## src/rtl/multicycle_ctrl_pkg.sv

```systemverilog
// multicycle_ctrl_pkg: state, opcode and select encodings shared by the multi-cycle MIPS controller.
// Optional feature macro: MULTICYCLE_CTRL_ADDI_EN (addi support).
package multicycle_ctrl_pkg;
  localparam logic [3:0] FETCH    = 4'd0;
  localparam logic [3:0] DECODE   = 4'd1;
  localparam logic [3:0] MEM_ADDR = 4'd2;
  localparam logic [3:0] MEM_RD   = 4'd3;
  localparam logic [3:0] WB_MEM   = 4'd4;
  localparam logic [3:0] MEM_WR   = 4'd5;
  localparam logic [3:0] EXEC     = 4'd6;
  localparam logic [3:0] R_DONE   = 4'd7;
  localparam logic [3:0] BRANCH   = 4'd8;
  localparam logic [3:0] JUMP     = 4'd9;
  localparam logic [3:0] ADDI_EX  = 4'd10;
  localparam logic [3:0] ADDI_WB  = 4'd11;

  localparam logic [5:0] OP_RTYPE = 6'b000000;
  localparam logic [5:0] OP_LW    = 6'b100011;
  localparam logic [5:0] OP_SW    = 6'b101011;
  localparam logic [5:0] OP_BEQ   = 6'b000100;
  localparam logic [5:0] OP_J     = 6'b000010;
  localparam logic [5:0] OP_ADDI  = 6'b001000;

  localparam logic [1:0] ALUOP_ADD   = 2'b00;
  localparam logic [1:0] ALUOP_SUB   = 2'b01;
  localparam logic [1:0] ALUOP_FUNCT = 2'b10;

  localparam logic [1:0] SRCB_B       = 2'b00;
  localparam logic [1:0] SRCB_4       = 2'b01;
  localparam logic [1:0] SRCB_IMM     = 2'b10;
  localparam logic [1:0] SRCB_IMM_SL2 = 2'b11;

  localparam logic [1:0] PCSRC_ALU    = 2'b00;
  localparam logic [1:0] PCSRC_ALUOUT = 2'b01;
  localparam logic [1:0] PCSRC_JUMP   = 2'b10;

`ifdef MULTICYCLE_CTRL_ADDI_EN
  localparam bit ADDI_EN = 1'b1;
`else
  localparam bit ADDI_EN = 1'b0;
`endif

  typedef struct packed {
    logic       pc_write;
    logic       pc_write_cond;
    logic       iord;
    logic       mem_read;
    logic       mem_write;
    logic       ir_write;
    logic       mem_to_reg;
    logic       reg_dst;
    logic       reg_write;
    logic       alu_src_a;
    logic [1:0] alu_src_b;
    logic [1:0] alu_op;
    logic [1:0] pc_source;
    logic       instr_done;
    logic       illegal_op;
  } ctrl_t;

  function automatic logic op_legal(input logic [5:0] op);
    return (op inside {OP_RTYPE, OP_LW, OP_SW, OP_BEQ, OP_J}) || (ADDI_EN && op == OP_ADDI);
  endfunction
endpackage

```

## src/rtl/multicycle_ctrl_if.sv

```systemverilog
// multicycle_ctrl_if: controller <-> datapath/memory bundle; master = controller, slave = datapath side.
// zero only qualifies pc_write_cond inside the datapath, so the controller modport does not read it.
interface multicycle_ctrl_if;
  logic [5:0] opcode;
  logic       zero;
  logic       mem_ready;
  logic       pc_write;
  logic       pc_write_cond;
  logic       iord;
  logic       mem_read;
  logic       mem_write;
  logic       ir_write;
  logic       mem_to_reg;
  logic       reg_dst;
  logic       reg_write;
  logic       alu_src_a;
  logic [1:0] alu_src_b;
  logic [1:0] alu_op;
  logic [1:0] pc_source;
  logic       instr_done;
  logic       illegal_op;
  logic [3:0] state;
  modport master (
    input  opcode, mem_ready,
    output pc_write, pc_write_cond, iord, mem_read, mem_write, ir_write, mem_to_reg,
           reg_dst, reg_write, alu_src_a, alu_src_b, alu_op, pc_source, instr_done,
           illegal_op, state
  );
  modport slave (
    output opcode, zero, mem_ready,
    input  pc_write, pc_write_cond, iord, mem_read, mem_write, ir_write, mem_to_reg,
           reg_dst, reg_write, alu_src_a, alu_src_b, alu_op, pc_source, instr_done,
           illegal_op, state
  );
endinterface

```

## src/rtl/multicycle_ctrl_decode.sv

```systemverilog
// multicycle_ctrl_decode: combinational state -> control-vector lookup (ADDI states under MULTICYCLE_CTRL_ADDI_EN).
module multicycle_ctrl_decode
  import multicycle_ctrl_pkg::*;
(
  input  logic [3:0] i_state,
  input  logic       i_mem_ready,
  input  logic [5:0] i_opcode,
  output ctrl_t      o_ctrl
);
  logic w_illegal;
  assign w_illegal = !op_legal(i_opcode);
  always_comb begin
    o_ctrl = '0;
    case (i_state)
      FETCH: begin
        o_ctrl.mem_read  = 1'b1;
        o_ctrl.alu_src_b = SRCB_4;
        o_ctrl.alu_op    = ALUOP_ADD;
        o_ctrl.pc_source = PCSRC_ALU;
        o_ctrl.ir_write  = i_mem_ready;
        o_ctrl.pc_write  = i_mem_ready;
      end
      DECODE: begin
        o_ctrl.alu_src_b  = SRCB_IMM_SL2;
        o_ctrl.alu_op     = ALUOP_ADD;
        o_ctrl.illegal_op = w_illegal;
        o_ctrl.instr_done = w_illegal;
      end
      MEM_ADDR: begin
        o_ctrl.alu_src_a = 1'b1;
        o_ctrl.alu_src_b = SRCB_IMM;
        o_ctrl.alu_op    = ALUOP_ADD;
      end
      MEM_RD: begin
        o_ctrl.mem_read = 1'b1;
        o_ctrl.iord     = 1'b1;
      end
      WB_MEM: begin
        o_ctrl.reg_write  = 1'b1;
        o_ctrl.mem_to_reg = 1'b1;
        o_ctrl.instr_done = 1'b1;
      end
      MEM_WR: begin
        o_ctrl.mem_write  = 1'b1;
        o_ctrl.iord       = 1'b1;
        o_ctrl.instr_done = i_mem_ready;
      end
      EXEC: begin
        o_ctrl.alu_src_a = 1'b1;
        o_ctrl.alu_src_b = SRCB_B;
        o_ctrl.alu_op    = ALUOP_FUNCT;
      end
      R_DONE: begin
        o_ctrl.reg_write  = 1'b1;
        o_ctrl.reg_dst    = 1'b1;
        o_ctrl.instr_done = 1'b1;
      end
      BRANCH: begin
        o_ctrl.alu_src_a     = 1'b1;
        o_ctrl.alu_src_b     = SRCB_B;
        o_ctrl.alu_op        = ALUOP_SUB;
        o_ctrl.pc_write_cond = 1'b1;
        o_ctrl.pc_source     = PCSRC_ALUOUT;
        o_ctrl.instr_done    = 1'b1;
      end
      JUMP: begin
        o_ctrl.pc_write   = 1'b1;
        o_ctrl.pc_source  = PCSRC_JUMP;
        o_ctrl.instr_done = 1'b1;
      end
`ifdef MULTICYCLE_CTRL_ADDI_EN
      ADDI_EX: begin
        o_ctrl.alu_src_a = 1'b1;
        o_ctrl.alu_src_b = SRCB_IMM;
        o_ctrl.alu_op    = ALUOP_ADD;
      end
      ADDI_WB: begin
        o_ctrl.reg_write  = 1'b1;
        o_ctrl.instr_done = 1'b1;
      end
`endif
      default: o_ctrl = '0;
    endcase
  end
endmodule

```

## src/rtl/multicycle_ctrl.sv

```systemverilog
// multicycle_ctrl: Moore control FSM for the multi-cycle MIPS datapath with mem_ready-stalled memory states.
// Optional feature macro: MULTICYCLE_CTRL_ADDI_EN enables the addi states (ADDI_EX/ADDI_WB).
module multicycle_ctrl
  import multicycle_ctrl_pkg::*;
#(
  parameter logic [3:0] RESET_STATE = FETCH
) (
  input logic clk,
  input logic rst_n,
  multicycle_ctrl_if.master bus
);
  logic [3:0] r_state;
  logic [3:0] w_next;
  ctrl_t      w_ctrl;

  always_ff @(posedge clk or negedge rst_n)
    if (!rst_n) r_state <= RESET_STATE;
    else        r_state <= w_next;

  always_comb begin
    w_next = FETCH;
    case (r_state)
      FETCH:    w_next = bus.mem_ready ? DECODE : FETCH;
      DECODE:
        case (bus.opcode)
          OP_LW, OP_SW: w_next = MEM_ADDR;
          OP_RTYPE:     w_next = EXEC;
          OP_BEQ:       w_next = BRANCH;
          OP_J:         w_next = JUMP;
`ifdef MULTICYCLE_CTRL_ADDI_EN
          OP_ADDI:      w_next = ADDI_EX;
`endif
          default:      w_next = FETCH;
        endcase
      MEM_ADDR: w_next = (bus.opcode == OP_LW) ? MEM_RD : MEM_WR;
      MEM_RD:   w_next = bus.mem_ready ? WB_MEM : MEM_RD;
      MEM_WR:   w_next = bus.mem_ready ? FETCH : MEM_WR;
      EXEC:     w_next = R_DONE;
`ifdef MULTICYCLE_CTRL_ADDI_EN
      ADDI_EX:  w_next = ADDI_WB;
`endif
      default:  w_next = FETCH;
    endcase
  end

  multicycle_ctrl_decode u_decode (
    .i_state     (r_state),
    .i_mem_ready (bus.mem_ready),
    .i_opcode    (bus.opcode),
    .o_ctrl      (w_ctrl)
  );

  // FETCH strobes follow mem_ready, so hold them off while reset is asserted
  assign bus.pc_write      = w_ctrl.pc_write & rst_n;
  assign bus.ir_write      = w_ctrl.ir_write & rst_n;
  assign bus.pc_write_cond = w_ctrl.pc_write_cond;
  assign bus.iord          = w_ctrl.iord;
  assign bus.mem_read      = w_ctrl.mem_read;
  assign bus.mem_write     = w_ctrl.mem_write;
  assign bus.mem_to_reg    = w_ctrl.mem_to_reg;
  assign bus.reg_dst       = w_ctrl.reg_dst;
  assign bus.reg_write     = w_ctrl.reg_write;
  assign bus.alu_src_a     = w_ctrl.alu_src_a;
  assign bus.alu_src_b     = w_ctrl.alu_src_b;
  assign bus.alu_op        = w_ctrl.alu_op;
  assign bus.pc_source     = w_ctrl.pc_source;
  assign bus.instr_done    = w_ctrl.instr_done;
  assign bus.illegal_op    = w_ctrl.illegal_op;
  assign bus.state         = r_state;
endmodule

```

## src/flat_wrapper.sv

```systemverilog
// flat-port wrapper written by rule: the top's interface ports become plain ports
module multicycle_ctrl_flat import multicycle_ctrl_pkg::*;
#(
  parameter logic [3:0] RESET_STATE = FETCH
)
  (clk, rst_n, bus_opcode, bus_mem_ready, bus_pc_write, bus_pc_write_cond, bus_iord, bus_mem_read, bus_mem_write, bus_ir_write, bus_mem_to_reg, bus_reg_dst, bus_reg_write, bus_alu_src_a, bus_alu_src_b, bus_alu_op, bus_pc_source, bus_instr_done, bus_illegal_op, bus_state);
  multicycle_ctrl_if bus_i ();
  input logic clk;
  input logic rst_n;
  input wire logic [$bits(bus_i.opcode)-1:0] bus_opcode;
  input wire logic [$bits(bus_i.mem_ready)-1:0] bus_mem_ready;
  output wire logic [$bits(bus_i.pc_write)-1:0] bus_pc_write;
  output wire logic [$bits(bus_i.pc_write_cond)-1:0] bus_pc_write_cond;
  output wire logic [$bits(bus_i.iord)-1:0] bus_iord;
  output wire logic [$bits(bus_i.mem_read)-1:0] bus_mem_read;
  output wire logic [$bits(bus_i.mem_write)-1:0] bus_mem_write;
  output wire logic [$bits(bus_i.ir_write)-1:0] bus_ir_write;
  output wire logic [$bits(bus_i.mem_to_reg)-1:0] bus_mem_to_reg;
  output wire logic [$bits(bus_i.reg_dst)-1:0] bus_reg_dst;
  output wire logic [$bits(bus_i.reg_write)-1:0] bus_reg_write;
  output wire logic [$bits(bus_i.alu_src_a)-1:0] bus_alu_src_a;
  output wire logic [$bits(bus_i.alu_src_b)-1:0] bus_alu_src_b;
  output wire logic [$bits(bus_i.alu_op)-1:0] bus_alu_op;
  output wire logic [$bits(bus_i.pc_source)-1:0] bus_pc_source;
  output wire logic [$bits(bus_i.instr_done)-1:0] bus_instr_done;
  output wire logic [$bits(bus_i.illegal_op)-1:0] bus_illegal_op;
  output wire logic [$bits(bus_i.state)-1:0] bus_state;
  assign bus_i.opcode = bus_opcode;
  assign bus_i.mem_ready = bus_mem_ready;
  assign bus_pc_write = bus_i.pc_write;
  assign bus_pc_write_cond = bus_i.pc_write_cond;
  assign bus_iord = bus_i.iord;
  assign bus_mem_read = bus_i.mem_read;
  assign bus_mem_write = bus_i.mem_write;
  assign bus_ir_write = bus_i.ir_write;
  assign bus_mem_to_reg = bus_i.mem_to_reg;
  assign bus_reg_dst = bus_i.reg_dst;
  assign bus_reg_write = bus_i.reg_write;
  assign bus_alu_src_a = bus_i.alu_src_a;
  assign bus_alu_src_b = bus_i.alu_src_b;
  assign bus_alu_op = bus_i.alu_op;
  assign bus_pc_source = bus_i.pc_source;
  assign bus_instr_done = bus_i.instr_done;
  assign bus_illegal_op = bus_i.illegal_op;
  assign bus_state = bus_i.state;
  multicycle_ctrl #(.RESET_STATE(RESET_STATE)) u_core (.clk(clk), .rst_n(rst_n), .bus(bus_i));
endmodule
```

## config.mk

```make
export PLATFORM = asap7
export DESIGN_NAME = multicycle_ctrl_flat
export DESIGN_NICKNAME = d
export VERILOG_FILES = /design/src/rtl/multicycle_ctrl_pkg.sv /design/src/rtl/multicycle_ctrl_if.sv /design/src/rtl/multicycle_ctrl_decode.sv /design/src/rtl/multicycle_ctrl.sv /design/src/flat_wrapper.sv
export SDC_FILE = /design/constraint.sdc
export NUM_CORES = 1
export LEC_CHECK = 0
export ABC_AREA = 0
export BUFFER_PORTS_ARGS = -buffer_cell BUFx2_ASAP7_75t_R
export CELL_PAD_IN_SITES_DETAIL_PLACEMENT = 0
export CELL_PAD_IN_SITES_GLOBAL_PLACEMENT = 2
export CORE_UTILIZATION = 24
export CORNER = WC
export CTS_CLUSTER_SIZE = 8
export DETAILED_ROUTE_END_ITERATION = 8
export GPL_TIMING_DRIVEN = 0
export PLACE_DENSITY = 0.81
export SETUP_SLACK_MARGIN = 40.0
export SYNTH_ARGS = -nofsm -noshare
export SYNTH_HDL_FRONTEND = slang
export SYNTH_SLANG_ARGS = --single-unit
```

## constraint.sdc

```tcl
# times in ps, capacitances in fF
create_clock -name clk -period 303 [get_ports clk]
set_clock_uncertainty 20 [all_clocks]
set_input_delay 15.15 -clock clk [delete_from_list [all_inputs] [get_ports clk]]
set_output_delay 15.15 -clock clk [all_outputs]
set_load 2 [all_outputs]
```

Word-level counts from Yosys, hierarchy flattened
Index checks and enable logic that the tools add are counted.
Cells by class
  bitwise logic cells: 2
  shifts and indexed selects: 0
  multiply operators: 0
  div/mod/pow operators: 0
  muxes and demuxes: 20
  add/sub/neg operators: 0
  $lt $le $gt $ge: 0
  reductions and logical operators: 10
  equality and inequality tests: 13
Operator list (count)
  4-bit one-hot mux with 6 select lines: 1
  4-bit one-hot mux with 5 select lines: 1
  4-bit by 3-bit equality test with 1-bit output, second input constant: 4
  4-bit one-hot mux with 4 select lines: 1
  6-bit equality test, second input constant: 2
  1-bit 2-to-1 mux: 11
  3-bit 2-to-1 mux: 3
  4-bit by 2-bit equality test with 1-bit output, second input constant: 2
  4-bit equality test, second input constant: 2
  2-bit OR reduction: 4
  6-bit by 2-bit equality test with 1-bit output, second input constant: 1
  6-bit by 3-bit equality test with 1-bit output, second input constant: 1
  6-bit zero test: 1
  5-bit nonzero test: 1
  4-bit by 1-bit equality test with 1-bit output, second input constant: 1
  4-bit zero test: 1
  2-bit one-hot mux with 2 select lines: 1
  4-bit OR reduction: 1
  1-bit one-hot mux with 3 select lines: 1
  3-bit OR reduction: 1
  1-bit AND: 2
  1-bit one-hot mux with 2 select lines: 1
  1-bit zero test: 1
Word-level totals
  memory bits (writable): 0
  bits in latches: 0
  input port bits: 9
  memory bits (read-only): 0
  output and inout port bits: 22
  memories: 0
  word-level logic and storage cells: 46
  register bits after elaboration: 4

Longest topological paths before layout
Gate-level depths: netlist of the first run.
  word-level depth: 4
  depth in mapped cells: 5
  gate-level depth less buffers: 4

Modules after synthesis
From an unflattened synthesis of the first run, not the netlist that was laid out.
Second synthesis, totals
  cells, all modules: 86
  area, all modules: 9.579 sq um
By module, submodules not included
  multicycle_ctrl: times used 1, seq. area each 1.516 sq um, cells an instance 44, area each 5.511 sq um
  multicycle_ctrl_decode: times used 1, seq. area each 0.000 sq um, cells an instance 42, area each 4.068 sq um

Least setup slack after synthesis of the first run
OpenSTA, ideal clock, no wires.
  path type: register to register
  start: register u_core.r_state[2], in the netlist u_core.bus.state[2]
  end: register u_core.r_state[0], in the netlist u_core.bus.state[0]
  buffers on the path: 1
  clock period less this slack: 344.4 ps
  required time: 248.9 ps
  slack: -41.4 ps
  library setup time: 34.1 ps
  data arrival time: 290.3 ps
  stages on the path, launching flop included: 6
  path through: DFFASRHQNx1 -> BUFx6f -> NAND2x1 -> OR5x1 -> NOR2x1 -> OR3x1
Between the ends
  longest elaborated chain between the ends: 2
  elaborated cells between the ends (all ways): 7
  classes of those cells: eq/ne: 5; mux: 1; reduce/logical: 1
RTL lines
  from (decl): line multicycle_ctrl.sv:12  | logic [3:0] r_state;
  from (signal assigned): line multicycle_ctrl.sv:18  | else r_state <= w_next;
  4-bit by 3-bit equality test with 1-bit output, or another cell as far along: line multicycle_ctrl.sv:22  | case (r_state)
  4-bit one-hot mux with 6 select lines (*): line multicycle_ctrl.sv:22
  net u_core.w_next[0]: line multicycle_ctrl.sv:13  | logic [3:0] w_next;
Mark *: on every way through the listed nets, which the timed path passes. The rest lies on a longest branch.

Worst setup path after layout of the first run
  start: register u_core.r_state[1], in the netlist u_core.bus.state[1]
  end: output port bus_instr_done
Between the ends
  longest elaborated chain between the ends: 3
  elaborated cells between the ends (all ways): 8
  classes of those cells: eq/ne: 6; mux: 1; reduce/logical: 1
RTL lines
  4-bit equality test / 4-bit by 3-bit equality test with 1-bit output (equally long branches): line multicycle_ctrl_decode.sv:14  | case (i_state)
  4-bit OR reduction (no source line)
  1-bit one-hot mux with 3 select lines (*): line multicycle_ctrl_decode.sv:14
  to (decl): line flat_wrapper.sv:25  | output wire logic [$bits(bus_i.instr_done)-1:0] bus_instr_done;
Mark *: on every way between the ends. The rest lies on a longest branch, timed or not.

==> reports/metrics.csv, run 1 <==
metric,value,unit
reg2reg_depth,6,
grt_use_m3,0.122,
fin_ws,-92.8,ps
outcome,finished with violations,
numCtsBuffers,3,
ys_seq_area_frac,0.177,
cp-start-kind,flip-flop,
fp-row-count,21,
yosys_warnings,1,
syn_to_final_growth,105,%
rr_startpoint,u_core.bus.state[2],
dpl_cell_area,12.3,um^2
p_total,0.0608,mW
die_area,63.6,um^2
dr.pass1.iters,2,
ir_drop,906,uV
drc,0,
grt_pass1_wl,436,um
worst_slew_pin_slew,71.8,ps
final_max_slew_viol_count,0,
chipHeight,7.98,um
io_pins,31,
crit_path_start,u_core.bus.state[1],
drive_above_1_share,0.652,
hpwl,178,um
io_buffers,30,
core-area,33.7,um^2
r2r-end,u_core.bus.state[1],
synth_flop_cell,DFFASRHQNx1,
synth-seq-cells,4,
cts_sinks,4,
timing.fmax,2530,MHz
wirelength,275,um
wl_m2,94,um
vias,995,
async_flop_share,1.00,
wl_m4,22,um
hold_ws,12.6,ps
cts.path.max_buffers,2,
finalHoldViolCount,0,
worstSetupPathType,reg -> out,
worst-path-max-fanout,3,
gr-total-overflow,0,
setup_violations,23,
leakagePower,351,nW
yosysMostFrequentCell,AND3x1,
finalCoreUtilization,0.522,
drt-vias-per-instance,5.44,
grt_max_degree,11,
clock_latency,51,ps
nets,152,
diodes,0,
track_usage,0.0574,
cp_data_required_time,268,ps
path_clk_slew,14,ps
initial_core_util,0.255,
fp.dieW,7.98,um
ys_top_cells_by_count,"AND3x1 (12), OR3x1 (7), INVx1 (5), NOR2x1 (5), DFFASRHQNx1 (4)",
powerDensity,3460,mW/mm^2
synth_top_cell_area_share,0.177,
cts-root-buf,BUFx2,
cp.arrival,361,ps
cap_violations,0,
avgSynthCellArea,0.114,um^2
netlist_instances,75,
violations,negative setup slack,
yosys.area.top_type,DFFASRHQNx1,
use_m4,0.0280,
largest_reg_flops,4,
drt-initial-drc-count,18,
m3WireLength,140,um
rsz0062_at_grt,yes,
endpoint_kind,output port,
wire_per_inst,1.50,um
m2_usage,0.104,
synth_area_leaders,"DFFASRHQNx1 (18%), AND3x1 (12%), OR3x1 (7.1%), BUFx6f (5.1%), NOR2x1 (5.1%)",
period_needed,396,ps
antenna_left,0,
mappedNetlistArea,8.57,um^2
worstSetupEndpoint,bus_instr_done,
finalCritPeriodShare,1.31,
slew_headroom,0.776,
setup_tns,-1356,ps
rrSetupSlack,-71,ps
synth_cell_type_count,29,
hold_path.class,in -> reg,
cts_tree,built,
top_usage_layer,M3,
cts_max_level,1,
stdcell_area,17.6,um^2
gp_routability_congestion,0.462,
grt_pass1_vias,1011,
## metrics by stage
step,worst slack [ps],std cells
global placement,-54.3,150
global route,-101,183
floorplan,-39.5,78
CTS,-90.0,179
finish,-92.8,183
detailed placement,-53.1,150
## critical path, stage by stage, from the launching register on
cell and delay [ps]:
DFFASRHQNx1 93, BUFx6f 38, AND3x4 41, BUFx12f 26, AND4x2 26, AO221x2 56
BUFx6f 29
## logic make-up (layout without fill, tap and decap cells)
family | count (synthesis) | after routing | synth area share
flip-flops | 4 | 4 | 0.177
AO/OA/AOI/OAI | 9 | 9 | 0.121
AND/OR/NAND/NOR | 41 | 41 | 0.463
buffers and inverters | 17 | 80 | 0.177
XOR/XNOR | 3 | 3 | 0.0578
other | 1 | 4 | 0.00510
## per-layer routing
layer | up-vias | part of all wire
M1 | 390 | -
M2 | 516 | 0.34
M3 | 61 | 0.51
M4 | 28 | 0.080
M5 | 0 | 0.058
M6 | 0 | 0
M7 | - | 0
## layout by cell type, fill, tap and decap left out, types with 2 or more instances in the layout
cell and n:
AO21x1 3, OA211x2 3, BUFx6f 23, TIEHIx1 4, BUFx12f 6, INVx8 2, OR2x2 2, INVx1 5
DFFASRHQNx1 4, AND4x2 3, AND4x1 2, NOR2x1 5, BUFx2 29, OR3x1 7, BUFx3 13, OR4x1 3
AND3x1 10, NAND2x2 2, AND3x4 2
## repair_timing
action	CTS	global route
hold buffers	4	0
setup endpoints to repair	26	26
setup buffers	22	3
gates cloned	0	1
pin swaps	12	2
resized for setup	77	4
endpoints found under the hold margin	5	0
## how the worst min path moves through the flow
stage                          endpoint  cells after the start  slack (ps)          start
floorplan           u_core.bus.state[0]                      0         -33          rst_n
global placement    u_core.bus.state[3]                      1          -7          rst_n
detailed placement  u_core.bus.state[3]                      1          -7          rst_n
CTS                 u_core.bus.state[3]                      4          11  bus_opcode[4]
global route        u_core.bus.state[3]                      4          13  bus_opcode[4]
finish              u_core.bus.state[3]                      4          13  bus_opcode[4]
## final cells by class
cell class	instances	area (um^2)
fillers	186	16.1
repair buffers	60	6.53
plain buffers	9	1.55
tie cells	4	0.175
inverters	8	0.569
well taps	42	1.22
flip-flops and latches	4	1.52
clock buffers	3	0.219
multi-input cells	53	5.80
## power breakdown
part / switching (mW) / internal, mW
registers: 0.000587 / 0.00833
clock network: 0.00473 / 0.00773
logic: 0.0158 / 0.0233
total: 0.0212 / 0.0393
(Power assumes the default switching activity.)
==> inputs of run 2 (changes only) <==
--- a/config.mk
+++ b/config.mk
@@ -11,10 +11,9 @@
 export CELL_PAD_IN_SITES_GLOBAL_PLACEMENT = 2
 export CORE_UTILIZATION = 24
 export CORNER = WC
-export CTS_CLUSTER_SIZE = 8
 export DETAILED_ROUTE_END_ITERATION = 8
 export GPL_TIMING_DRIVEN = 0
-export PLACE_DENSITY = 0.81
+export PLACE_DENSITY = 0.73
 export SETUP_SLACK_MARGIN = 40.0
 export SYNTH_ARGS = -nofsm -noshare
 export SYNTH_HDL_FRONTEND = slang
==> reports/metrics.csv, run 2 (same netlist as run 1, synthesis figures left out) <==
metric,value,unit,change
cts_tree,built,,
path_clk_slew,14,ps,about the same
hpwl,184,um,+3.0%
timing.fmax,2570,MHz,+1.8%
dpl_cell_area,12.3,um^2,unchanged
cap_violations,0,,unchanged
critPathTopFamily,compound AO/OA/AOI/OAI gates,,
setup_violations,23,,unchanged
drt-vias-per-instance,5.33,,-2.0%
fin_ws,-85.8,ps,+7.04 ps
drive_above_1_share,0.637,,-0.0154
clock_latency,49,ps,about the same
largest_reg_flops,4,,unchanged
wl_m2,85,um,-9.6%
cts.path.max_buffers,2,,unchanged
mostFrequentLayoutCells,"BUFx2 (28), BUFx6f (21), BUFx3 (15)",,
outcome,finished with violations,,
powerDensity,3680,mW/mm^2,+6.2%
worst-path-max-fanout,7,,+4
crit_chain,"BUFx3, INVx4, OA211x2, AO221x2, BUFx6f",,
chipHeight,7.98,um,unchanged
diodes,0,,unchanged
endpoint_kind,output port,,
track_usage,0.0516,,-0.00573
drt-initial-drc-count,14,,-4
wl_m4,15,um,-32%
final_common_cell,BUFx2,,
grt_pass1_vias,937,,-7.3%
r2r-end,u_core.bus.state[1],,
cp.arrival,354,ps,-7 ps
dr.pass1.iters,3,,+1
setup_tns,-1306,ps,+49.3 ps
drc,0,,unchanged
grt_pass1_wl,406,um,-6.9%
rsz0062_at_grt,yes,,
cp-start-kind,flip-flop,,
hold_start,bus_opcode[4],,
min_to,u_core.bus.state[3],,
antenna_left,0,,unchanged
initial_core_util,0.255,,unchanged
m3WireLength,133,um,-5.0%
syn_to_final_growth,88.9,%,
leakagePower,299,nW,-15%
period_needed,389,ps,-7.04 ps
reg2reg_depth,6,,unchanged
slowest_stage,DFFASRHQNx1,,
core-area,33.7,um^2,unchanged
gp_routability_congestion,0.457,,-1.1%
final_max_slew_viol_count,0,,unchanged
vias,943,,-5.2%
fp.dieW,7.98,um,unchanged
cts_max_level,1,,unchanged
cts_sinks,4,,unchanged
grt_max_degree,11,,unchanged
io_buffers,30,,unchanged
nets,146,,-3.9%
rr_startpoint,u_core.bus.state[0],,
cp_data_required_time,268,ps,about the same
worstSetupPathType,reg -> out,,
ir_drop,945,uV,+4.4%
hold_path.class,in -> reg,,
wire_per_inst,1.42,um,-5.6%
rrSetupSlack,-62,ps,+9 ps
wirelength,251,um,-8.7%
io_pins,31,,unchanged
cp.buffers_inverters,3,,unchanged
gr-total-overflow,0,,unchanged
finalHoldViolCount,0,,unchanged
die_area,63.6,um^2,unchanged
stdcell_area,16.2,um^2,-7.9%
max_stage_delay,103,ps,+10 ps
slew_headroom,0.786,,+0.00999
worst_slew_pin_slew,68.6,ps,-3.20 ps
numCtsBuffers,3,,unchanged
cts-root-buf,BUFx2,,
finalCritPeriodShare,1.28,,-0.0232
violations,negative setup slack,,
whs_path_depth,4,,unchanged
fp-row-count,21,,unchanged
dp_slack,-57.5,ps,-4.34 ps
run 2: cell count changes in the layout (fill, tap and decap cells not counted), sizes merged:
| cell | change |
|---|---|
| BUF | -6 |
run 2: stage by stage:
stage          hold slack (ps)  cells  utilization  total power [mW]
6_report                  12.9    177        0.481            0.0595
5_1_grt                   13.0    177        0.481            0.0620
4_1_cts                   11.5    175        0.465            0.0582
3_5_place_dp             -6.94    150        0.366            0.0363
3_3_place_gp             -6.76    150        0.366            0.0362
2_1_floorplan            -33.1     78            -            0.0278
run 2: cell type report:
cell class | instances | area (um^2)
multi-input combinational | 53 | 5.80
sequential | 4 | 1.52
inverter | 8 | 0.539
clock buffer | 3 | 0.219
tap | 42 | 1.22
fill | 187 | 17.5
buffer | 9 | 1.37
timing repair buffer | 54 | 5.35
tie | 4 | 0.175
run 2: tightest hold or removal path: cells and delay by family:
family,cells,cell delay [ps]
buffers and inverters,2,48
and+or+nand+nor,2,39
run 2: worst max path at each step:
stage / endpoint / depth (start not counted) / start
floorplan: u_core.bus.state[0] / 5 / u_core.bus.state[2]
global placement: bus_instr_done / 5 / u_core.bus.state[2]
detailed placement: bus_instr_done / 5 / u_core.bus.state[2]
CTS: bus_instr_done / 6 / u_core.bus.state[3]
global route: bus_instr_done / 6 / u_core.bus.state[3]
finish: bus_instr_done / 5 / u_core.bus.state[2]
run 2: timing repair:
action,in CTS,in global routing
setup buffers,18,2
hold endpoints to repair,5,0
endpoints found under the setup margin,26,26
pin swaps,8,5
hold buffers,4,0
cloned,0,0
resized for setup,53,10
run 2: report_power, final:
part	switching, mW	total, mW	internal [mW]
Clock	0.00451	0.0122	0.00774
Sequential	0.000587	0.00892	0.00833
Combinational	0.0156	0.0384	0.0225
Total	0.0207	0.0595	0.0386
run 2: routing by layer:
metal,vias to the layer above,track usage,part of all wire
M2,491,0.103,0.34
M4,29,0.0143,0.060
M1,378,-,-
M5,0,0.0251,0.068
M6,0,0,0
M7,-,0,0
M3,45,0.110,0.53
==> inputs of run 3 (changes only) <==
--- a/config.mk
+++ b/config.mk
@@ -9,11 +9,12 @@
 export BUFFER_PORTS_ARGS = -buffer_cell BUFx2_ASAP7_75t_R
 export CELL_PAD_IN_SITES_DETAIL_PLACEMENT = 0
 export CELL_PAD_IN_SITES_GLOBAL_PLACEMENT = 2
-export CORE_UTILIZATION = 24
+export CORE_UTILIZATION = 25
 export CORNER = WC
+export CTS_BUF_LIST = BUFx8_ASAP7_75t_R
 export DETAILED_ROUTE_END_ITERATION = 8
 export GPL_TIMING_DRIVEN = 0
-export PLACE_DENSITY = 0.73
+export PLACE_DENSITY = 0.76
 export SETUP_SLACK_MARGIN = 40.0
 export SYNTH_ARGS = -nofsm -noshare
 export SYNTH_HDL_FRONTEND = slang
==> reports/metrics.csv, run 3 (same netlist as run 1, synthesis figures left out) <==
metric,value,unit,change
period_needed,401,ps,+12.1 ps
outcome,finished with violations,,
diodes,0,,unchanged
ir_drop,5190,uV,+450%
cpMostUsedCell,BUFx6f,,
drc,0,,unchanged
finalHoldViolCount,0,,unchanged
wirelength,263,um,+4.8%
worst-path-max-fanout,3,,-4
numCtsBuffers,3,,unchanged
cts_max_level,1,,unchanged
fp.dieW,7.86,um,-1.5%
max_stage_delay,89,ps,-15 ps
critPathTopFamily,buffers and inverters,,
swShare,0.273,,-0.0744
timing.fmax,2490,MHz,-3.0%
p_sw,0.0224,mW,+8.4%
grt_max_degree,11,,unchanged
finalCritPeriodShare,1.32,,+0.0399
cts_tree,built,,
combPwrFrac,0.504,,-0.140
path_clk_slew,13,ps,about the same
cp-start-kind,flip-flop,,
nets,148,,+1.4%
drive_above_1_share,0.650,,+0.0126
antenna_left,0,,unchanged
vias,982,,+4.1%
finalCoreUtilization,0.539,,+0.0584
leakagePower,349,nW,+17%
gr-total-overflow,0,,unchanged
core-area,32.8,um^2,-2.7%
grt_pass1_wl,410,um,+0.99%
grt_pass1_vias,972,,+3.7%
chipHeight,7.86,um,-1.5%
wire_per_inst,1.47,um,+3.6%
fp-row-count,21,,unchanged
seqPwrFrac,0.111,,-0.039
hpwl,174,um,-5.2%
slew_headroom,0.762,,-0.0238
power.internal,0.0594,mW,+54%
powerDensity,4650,mW/mm^2,+27%
clock_latency,57,ps,+8 ps
final_common_cell,BUFx6f,,
syn_to_final_growth,106,%,
slowest_stage,DFFASRHQNx1,,
hold_path.class,in -> reg,,
drt-initial-drc-count,8,,-6
cts-root-buf,BUFx8,,
hold_ws,2.49,ps,-10.4 ps
largest_reg_flops,4,,unchanged
initial_core_util,0.262,,+0.00714
setup_tns,-1515,ps,-209 ps
worst_slew_pin_slew,76.2,ps,+7.60 ps
die_area,61.7,um^2,-3.0%
final_max_slew_viol_count,0,,unchanged
endpoint_kind,output port,,
gp_routability_congestion,0.457,,unchanged
rrSetupSlack,-65,ps,-3 ps
cp.buffers_inverters,3,,unchanged
cap_violations,0,,unchanged
cp.arrival,366,ps,+12 ps
track_usage,0.0539,,+0.00230
io_pins,31,,unchanged
crit_chain,"BUFx6f, AND3x4, BUFx12f, AND4x2, AO221x2, BUFx6f",,
drt-vias-per-instance,5.49,,+3.0%
cts.path.max_buffers,2,,unchanged
io_buffers,30,,unchanged
violations,negative setup slack,,
fin_ws,-97.9,ps,-12.1 ps
rsz0062_at_grt,yes,,
setup_violations,23,,unchanged
mostFrequentLayoutCells,"BUFx6f (27), BUFx2 (22), AND3x1 (10), BUFx3 (10), OR3x1 (7)",,
dr.pass1.iters,2,,-1
cp_data_required_time,268,ps,about the same
worstSetupPathType,reg -> out,,
power.share.clock,0.386,,+0.180
cts_sinks,4,,unchanged
-- run 3: cell types whose count changed in the layout (fill, tap and decap cells not counted), moves of 2 or more --
cell	previous run	this run
INVx2	0	2
BUFx8	0	3
BUFx6f	21	27
BUFx12f	2	5
BUFx2	28	22
BUFx3	15	10
INVx4	2	0
-- run 3: what timing repair did --
action | CTS | global route
resized for setup | 78 | 10
hold buffers | 4 | 0
hold endpoints to repair | 5 | 0
pin swaps | 12 | 8
gates cloned | 0 | 1
setup buffers | 18 | 3
setup endpoints to repair | 26 | 26
-- run 3: area by class of cell --
class / instances / area, um^2
tap: 42 / 1.22
inverter: 8 / 0.583
tie: 4 / 0.175
multi-input combinational: 53 / 5.80
timing repair buffer: 56 / 6.30
clock buffer: 3 / 0.525
fill: 168 / 15.1
sequential: 4 / 1.52
buffer: 9 / 1.55
-- run 3: final timing paths --
kind / from / endpoint / depth (start not counted)
worst max-delay path: u_core.bus.state[1] / bus_instr_done / 6
worst min-delay path: bus_opcode[4] / u_core.bus.state[3] / 4
worst max register to register: u_core.bus.state[2] / u_core.bus.state[1] / 6
worst min register to register: u_core.bus.state[1] / u_core.bus.state[1] / 5
max in group asynchronous: rst_n / u_core.bus.state[0] / 4
min in group asynchronous: rst_n / u_core.bus.state[3] / 4
-- run 3: worst min-delay path, stage by stage --
cell    delay, ps
BUFx2          20
OR3x1          25
BUFx2          28
NOR2x1         12
-- run 3: power by group through the flow --
stage | logic [mW] | registers, mW | clock network [mW]
global placement | 0.0270 | 0.00904 | 0
floorplan | 0.0188 | 0.00900 | 0
finish | 0.0414 | 0.00911 | 0.0317
CTS | 0.0373 | 0.00888 | 0.0318
global route | 0.0428 | 0.00914 | 0.0327
detailed placement | 0.0270 | 0.00905 | 0
-- run 3: stage by stage --
stage,std cells,cell area [um^2],worst slack (ps),total power [mW]
finish,179,17.7,-97.9,0.0822
global route,179,17.7,-103,0.0847
CTS,175,17.1,-96.2,0.0780
detailed placement,150,12.3,-54.1,0.0361
global placement,150,12.3,-54.0,0.0361
floorplan,78,8.92,-39.5,0.0278
-- run 3: per-layer routing --
metal | vias to the layer above | wire length [um] | part of all wire | GRT usage
M7 | - | 0 | 0 | 0
M6 | 0 | 0 | 0 | 0
M5 | 0 | 21 | 0.080 | 0.0259
M4 | 29 | 21 | 0.080 | 0.0236
M3 | 65 | 133 | 0.51 | 0.114
M2 | 505 | 87 | 0.33 | 0.101
M1 | 383 | - | - | -
